File: config.mk
export PLATFORM = asap7
export DESIGN_NAME = matmul_seq
export DESIGN_NICKNAME = d
export VERILOG_FILES = /design/src/rtl/fxp_pkg.sv /design/src/rtl/fxp_mac.sv /design/src/rtl/matmul_seq.sv
export SDC_FILE = /design/constraint.sdc
export NUM_CORES = 2
export LEC_CHECK = 0
export ABC_AREA = 1
export BUFFER_PORTS_ARGS = -buffer_cell BUFx2_ASAP7_75t_R
export CAP_MARGIN = 20
export CORE_MARGIN = 1.2
export CORE_UTILIZATION = 50
export CORNER = BC
export DETAILED_ROUTE_END_ITERATION = 7
export PLACE_DENSITY = 0.71
export SLEW_MARGIN = 40
export SYNTH_ARGS = -nofsm -noshare
export SYNTH_HDL_FRONTEND = slang
export SYNTH_SLANG_ARGS = --single-unit
File: constraint.sdc
# times in ps, capacitances in fF
create_clock -name clk -period 4110 [get_ports clk]
set_clock_uncertainty 20 [all_clocks]
set_input_delay 616.5 -clock clk [delete_from_list [all_inputs] [get_ports clk]]
set_output_delay 616.5 -clock clk [all_outputs]
set_load 10 [all_outputs]
File: src/rtl/fxp_pkg.sv
// Shared signed fixed-point helpers for the matrix pipeline stages
// (transpose, multiply, and the later add/invert stages).
package fxp_pkg;

  typedef enum logic [1:0] {IDLE, CALC, DONE} state_t;

  // Working width for saturation; must cover the widest accumulator in use.
  localparam int SAT_W = 128;

  // Accumulator width that cannot overflow over an N-term dot product.
  function automatic int acc_width(input int dw, input int n);
    return 2*dw + $clog2(n) + 1;
  endfunction

  localparam int ACC_WIDTH = acc_width(32, 3);

  // Flat row-major element index of (r,c) in an n x n matrix.
  function automatic int mat_idx(input int r, input int c, input int n);
    return r*n + c;
  endfunction

  // Clamp a sign-extended value into the signed range of dw bits.
  // The caller keeps the low dw bits of the result.
  function automatic logic signed [SAT_W-1:0] fxp_sat(input logic signed [SAT_W-1:0] v,
                                                      input int dw);
    logic signed [SAT_W-1:0] mx;
    logic signed [SAT_W-1:0] mn;
    mx = (SAT_W'(1) << (dw-1)) - SAT_W'(1);
    mn = ~mx;
    if (v > mx) return mx;
    if (v < mn) return mn;
    return v;
  endfunction

endpackage

File: src/rtl/fxp_mac.sv
// Registered signed multiply-accumulate with synchronous clear. The scaled
// output q reflects acc + a*b, so the final term of a dot product can be
// written out on the same edge that clears the accumulator.
module fxp_mac
  import fxp_pkg::*;
#(
  parameter int DATA_WIDTH = 32,
  parameter int BIN_POS    = 16,
  parameter int ACC_W      = ACC_WIDTH
) (
  input  logic                         clk,
  input  logic                         rst_n,
  input  logic                         clr,
  input  logic                         en,
  input  logic signed [DATA_WIDTH-1:0] a,
  input  logic signed [DATA_WIDTH-1:0] b,
  output logic        [DATA_WIDTH-1:0] q
);

  logic signed [2*DATA_WIDTH-1:0] prod;
  logic signed [ACC_W-1:0]        acc;
  logic signed [ACC_W-1:0]        sum;
  logic signed [ACC_W-1:0]        shifted;
  logic signed [SAT_W-1:0]        sat_full;
  logic                           unused_sat;

  assign prod     = a * b;
  assign sum      = acc + {{(ACC_W-2*DATA_WIDTH){prod[2*DATA_WIDTH-1]}}, prod};
  // Arithmetic shift floors toward -inf before saturation.
  assign shifted  = sum >>> BIN_POS;
  assign sat_full = fxp_sat({{(SAT_W-ACC_W){shifted[ACC_W-1]}}, shifted}, DATA_WIDTH);
  assign q        = sat_full[DATA_WIDTH-1:0];
  assign unused_sat = ^sat_full[SAT_W-1:DATA_WIDTH];

  // Accumulator: clear has priority over accumulate.
  always_ff @(posedge clk or negedge rst_n) begin
    if (!rst_n)   acc <= '0;
    else if (clr) acc <= '0;
    else if (en)  acc <= sum;
  end

endmodule

File: src/rtl/matmul_seq.sv
// Sequential fixed-point N x N matrix multiply, one MAC per cycle.
// Operands are latched at acceptance; C is filled row-major and flagged
// valid only once every element has been written.
module matmul_seq
  import fxp_pkg::*;
#(
  parameter int DATA_WIDTH  = 32,
  parameter int BIN_POS     = 16,
  parameter int MATRIX_SIZE = 3
) (
  input  logic                                              clk,
  input  logic                                              rst_n,
  input  logic                                              in_valid,
  output logic                                              in_ready,
  input  logic [MATRIX_SIZE*MATRIX_SIZE*DATA_WIDTH-1:0]     a,
  input  logic [MATRIX_SIZE*MATRIX_SIZE*DATA_WIDTH-1:0]     b,
  output logic                                              out_valid,
  input  logic                                              out_ready,
  output logic [MATRIX_SIZE*MATRIX_SIZE*DATA_WIDTH-1:0]     c
);

  localparam int N     = MATRIX_SIZE;
  localparam int NN    = N*N;
  localparam int IW    = (N  > 1) ? $clog2(N)  : 1;
  localparam int XW    = (NN > 1) ? $clog2(NN) : 1;
  localparam int ACC_W = acc_width(DATA_WIDTH, N);

  state_t state, state_nx;

  logic [NN-1:0][DATA_WIDTH-1:0] a_q, b_q, c_q;
  logic [IW-1:0]                 i, j, k;
  logic [XW-1:0]                 aidx, bidx, cidx;
  logic [DATA_WIDTH-1:0]         q;
  logic                          accept, calc, last_k, last_j, last_i, last;

  assign accept = in_valid && in_ready;
  assign calc   = (state == CALC);
  assign last_k = (k == IW'(N-1));
  assign last_j = (j == IW'(N-1));
  assign last_i = (i == IW'(N-1));
  assign last   = last_k && last_j && last_i;

  assign aidx = XW'(mat_idx(int'(i), int'(k), N));
  assign bidx = XW'(mat_idx(int'(k), int'(j), N));
  assign cidx = XW'(mat_idx(int'(i), int'(j), N));

  assign c = c_q;

  fxp_mac #(
    .DATA_WIDTH (DATA_WIDTH),
    .BIN_POS    (BIN_POS),
    .ACC_W      (ACC_W)
  ) u_mac (
    .clk   (clk),
    .rst_n (rst_n),
    .clr   (accept || (calc && last_k)),
    .en    (calc),
    .a     (a_q[aidx]),
    .b     (b_q[bidx]),
    .q     (q)
  );

  // State register.
  always_ff @(posedge clk or negedge rst_n) begin
    if (!rst_n) state <= IDLE;
    else        state <= state_nx;
  end

  // Next-state decode.
  always_comb begin
    state_nx = state;
    unique case (state)
      IDLE:    if (in_valid)  state_nx = CALC;
      CALC:    if (last)      state_nx = DONE;
      DONE:    if (out_ready) state_nx = IDLE;
      default:                state_nx = IDLE;
    endcase
  end

  // Handshake outputs decoded from state.
  always_comb begin
    in_ready  = (state == IDLE);
    out_valid = (state == DONE);
  end

  // Operand capture, row-major index walk and result writeback.
  always_ff @(posedge clk or negedge rst_n) begin
    if (!rst_n) begin
      a_q <= '0;
      b_q <= '0;
      c_q <= '0;
      i   <= '0;
      j   <= '0;
      k   <= '0;
    end else if (accept) begin
      a_q <= a;
      b_q <= b;
      i   <= '0;
      j   <= '0;
      k   <= '0;
    end else if (calc) begin
      if (last_k) begin
        c_q[cidx] <= q;
        k <= '0;
        if (last_j) begin
          j <= '0;
          i <= last_i ? '0 : i + IW'(1);
        end else begin
          j <= j + IW'(1);
        end
      end else begin
        k <= k + IW'(1);
      end
    end
  end

endmodule

==> impl_metrics.yaml <==
cts:
  ctsLongestPathBuffers: 3
  h-tree-depth: 2
  cts_setup_buffers: 0
  cts.reportedPaths.clkPinSlew_ps: 17
  clk_latency_ps: 90
  postCtsResizedCells: 0
  cts_tree: "done"
  cts_made_buffers: 50
  holdBufCountCts: 0
  numClockSinks: 939
  cts_root_buf: "BUFx16f"
drt:
  wl_per_cell_um: 2.753
  dr.pass1.iters: 5
  routed_wl_um: 36210
  drtIter0Drc: 2689
  drcViolationCount: 0
  postRouteAntennaNets: 0
  vias_per_cell: 7.454
  vias: 98036
floorplan:
  die_h_um: 53.61
  pin_count: 870
  dieWidth_um: 53.61
  dieArea_um2: 2874
  rows: 189
  coreArea_um2: 2610
  start_util_pct: 50.25
worst_setup_path:
  critical_path_arrival_ps: 1925
  worstPathMaxFanout: 65
  end_kind: "flop"
  reg2reg_depth: 56
  crit_slowest_cell: "FAx1"
  regToRegEndpoint: "c[58]"
  worst-setup-path-type: "reg2reg"
  r2r-start: "k[1]"
  cp_data_required_time_ps: 4151
  r2r_slack_ps: 2226
  crit_path_start_kind: "flop"
  slowest_delay_ps: 99
logic_synthesis:
  syn-cell-area_um2: 1311
  yosys.area.top_type: "DFFASRHQNx1"
  synth_fa_ha_area_share_pct: 16.18
  synth.most_common_cell: "INVx1"
  synth-simple-area-share_pct: 21.97
  synth_top_cell_area_share_pct: 27.14
  async_flop_share_pct: 100.0
  synthFlopType: "DFFASRHQNx1"
  synthTopCellsByCount: "INVx1 (2691), NOR2x1 (2135), AO21x1 (1268), FAx1 (1035), DFFASRHQNx1 (939)"
  synth_compound_area_share_pct: 18.44
  synth_comb_area_leader: "simple AND/OR/NAND/NOR gates"
  yosysUniqueCellTypes: 42
  yosysWarningCount: 1
  ys_ff_latch: 939
  netlist_instances: 11098
  synthXorXnorAreaFrac_pct: 4.098
  syn_avg_cell_area_um2: 0.1182
  yosysSeqAreaShare_pct: 27.14
  ys_top_cells_by_area: "DFFASRHQNx1 (27%), FAx1 (16%), NOR2x1 (14%)"
global_route:
  grt_pass1_vias: 90100
  grt_overflow_total: 0
  grt_max_degree: 131
  grt_pass1_wl_um: 53710
  track_usage_pct: 14.86
sta:
  finalHoldViolations: 0
  post-route-min-period_ps: 1884
  max-slew-margin-rel_pct: 18.19
  finalMaxSlewViolations: 0
  rsz0062_at_grt: "false"
  setup_viol: 0
  tightest_slew_ps: 261.8
  period_share_pct: 45.85
  fmax_ghz: 0.5307
  setup_tns_ps: 0
  layout_setup_ws_ps: 2226
placed_design:
  gp_congestion: 0.6563
  port_buffers: 869
  hpwl_um: 28910
  pre_cts_slack_ps: 2292
run:
  max_cap_viol_count: 0
min_path:
  hold_path_class: "reg2reg"
  min_from: "u_mac.acc[1]"
  min_path_cells: 1
  hold_end: "u_mac.acc[1]"
run_status:
  outcome: "completed"
cells_and_area:
  fillers: 13601
  antenna_cells: 0
  fin_nets: 14160
  syn2layout_area_growth_pct: 10.22
  layout-drive-gt1-share_pct: 15.70
sequential cells by signal (all words and copies together) (netlist names):
register / flops
c: 288
a_q: 288
u_mac.acc: 67
j: 2
i: 2
state: 2
b_q: 288
k: 2
worst max-delay path, delay by kind of cell (launching register included):
kind	cells	cell delay [ps]
buffers and inverters	13	462
AO/OA/AOI/OAI	15	364
AND/OR/NAND/NOR	18	339
adder cells (fa/ha/maj)	6	329
XOR/XNOR	4	112
flip-flops	1	95
layer usage:
metal	track usage, %	wire (um)	up-vias	share of wire (%)
M7	0.1315	36	-	0.099
M5	3.708	1493	27	4.1
M1	-	-	32952	-
M6	0.04679	25	17	0.069
M2	33.38	10910	55400	30
M4	5.588	5980	910	17
M3	30.16	17760	8730	49
layout by cell type, fill, tap and decap left out, drive strengths merged, types with 370 or more instances in the layout:
cell type and n:
TIEHI 939, AND2 370, AO21 1268, INV 2711
DFFASRHQN 939, NOR2 2140, AOI21 603, FA 1035
BUF 1087
how the worst max path moves through the flow:
stage	start	to	slack, ps	depth (start not counted)
3_3_place_gp	k[1]	c[218]	2315	59
4_1_cts	k[1]	c[58]	2284	58
5_1_grt	k[1]	c[58]	2182	56
6_report	k[1]	c[58]	2226	56
3_5_place_dp	k[1]	c[122]	2292	56
2_1_floorplan	i[0]	c[100]	2715	55
kinds of logic after synthesis:
| group | count (synthesis) |
|---|---|
| buffers and inverters | 3258 |
| and+or+nand+nor | 3135 |
| AOI/OAI and AO/OA | 2388 |
| adders and majority gates | 1042 |
| DFF | 939 |
| xor gates and xnor gates | 335 |
| other | 1 |
cell type report:
type / instances / area (um^2) / area share (%)
Clock buffer: 71 / 24.82 / 1.717
Clock inverter: 19 / 3.762 / 0.2603
Inverter: 2699 / 118.3 / 8.182
Multi-Input combinational cell: 6900 / 796.0 / 55.08
Sequential cell: 939 / 356.0 / 24.63
Tap cell: 569 / 16.59 / 1.148
Tie cell: 939 / 41.07 / 2.842
Timing Repair Buffer: 1016 / 88.82 / 6.145
per-stage QoR:
| step | cell area, um^2 | instances | hold WS, ps | util (%) |
|---|---|---|---|---|
| 6_report | 1445 | 13152 | 20.99 | 55.39 |
| 5_1_grt | 1445 | 13152 | 21.81 | 55.39 |
| 4_1_cts | 1429 | 13098 | 20.38 | 54.76 |
| 3_5_place_dp | 1401 | 13008 | 19.86 | 53.67 |
| 3_3_place_gp | 1400 | 13007 | 19.21 | 53.65 |
| 2_1_floorplan | 1352 | 12036 | 18.08 | - |
Power is left out: the tool's default activity adds up to more than one toggle a clock period on the data nets, which glitch-free logic cannot reach.
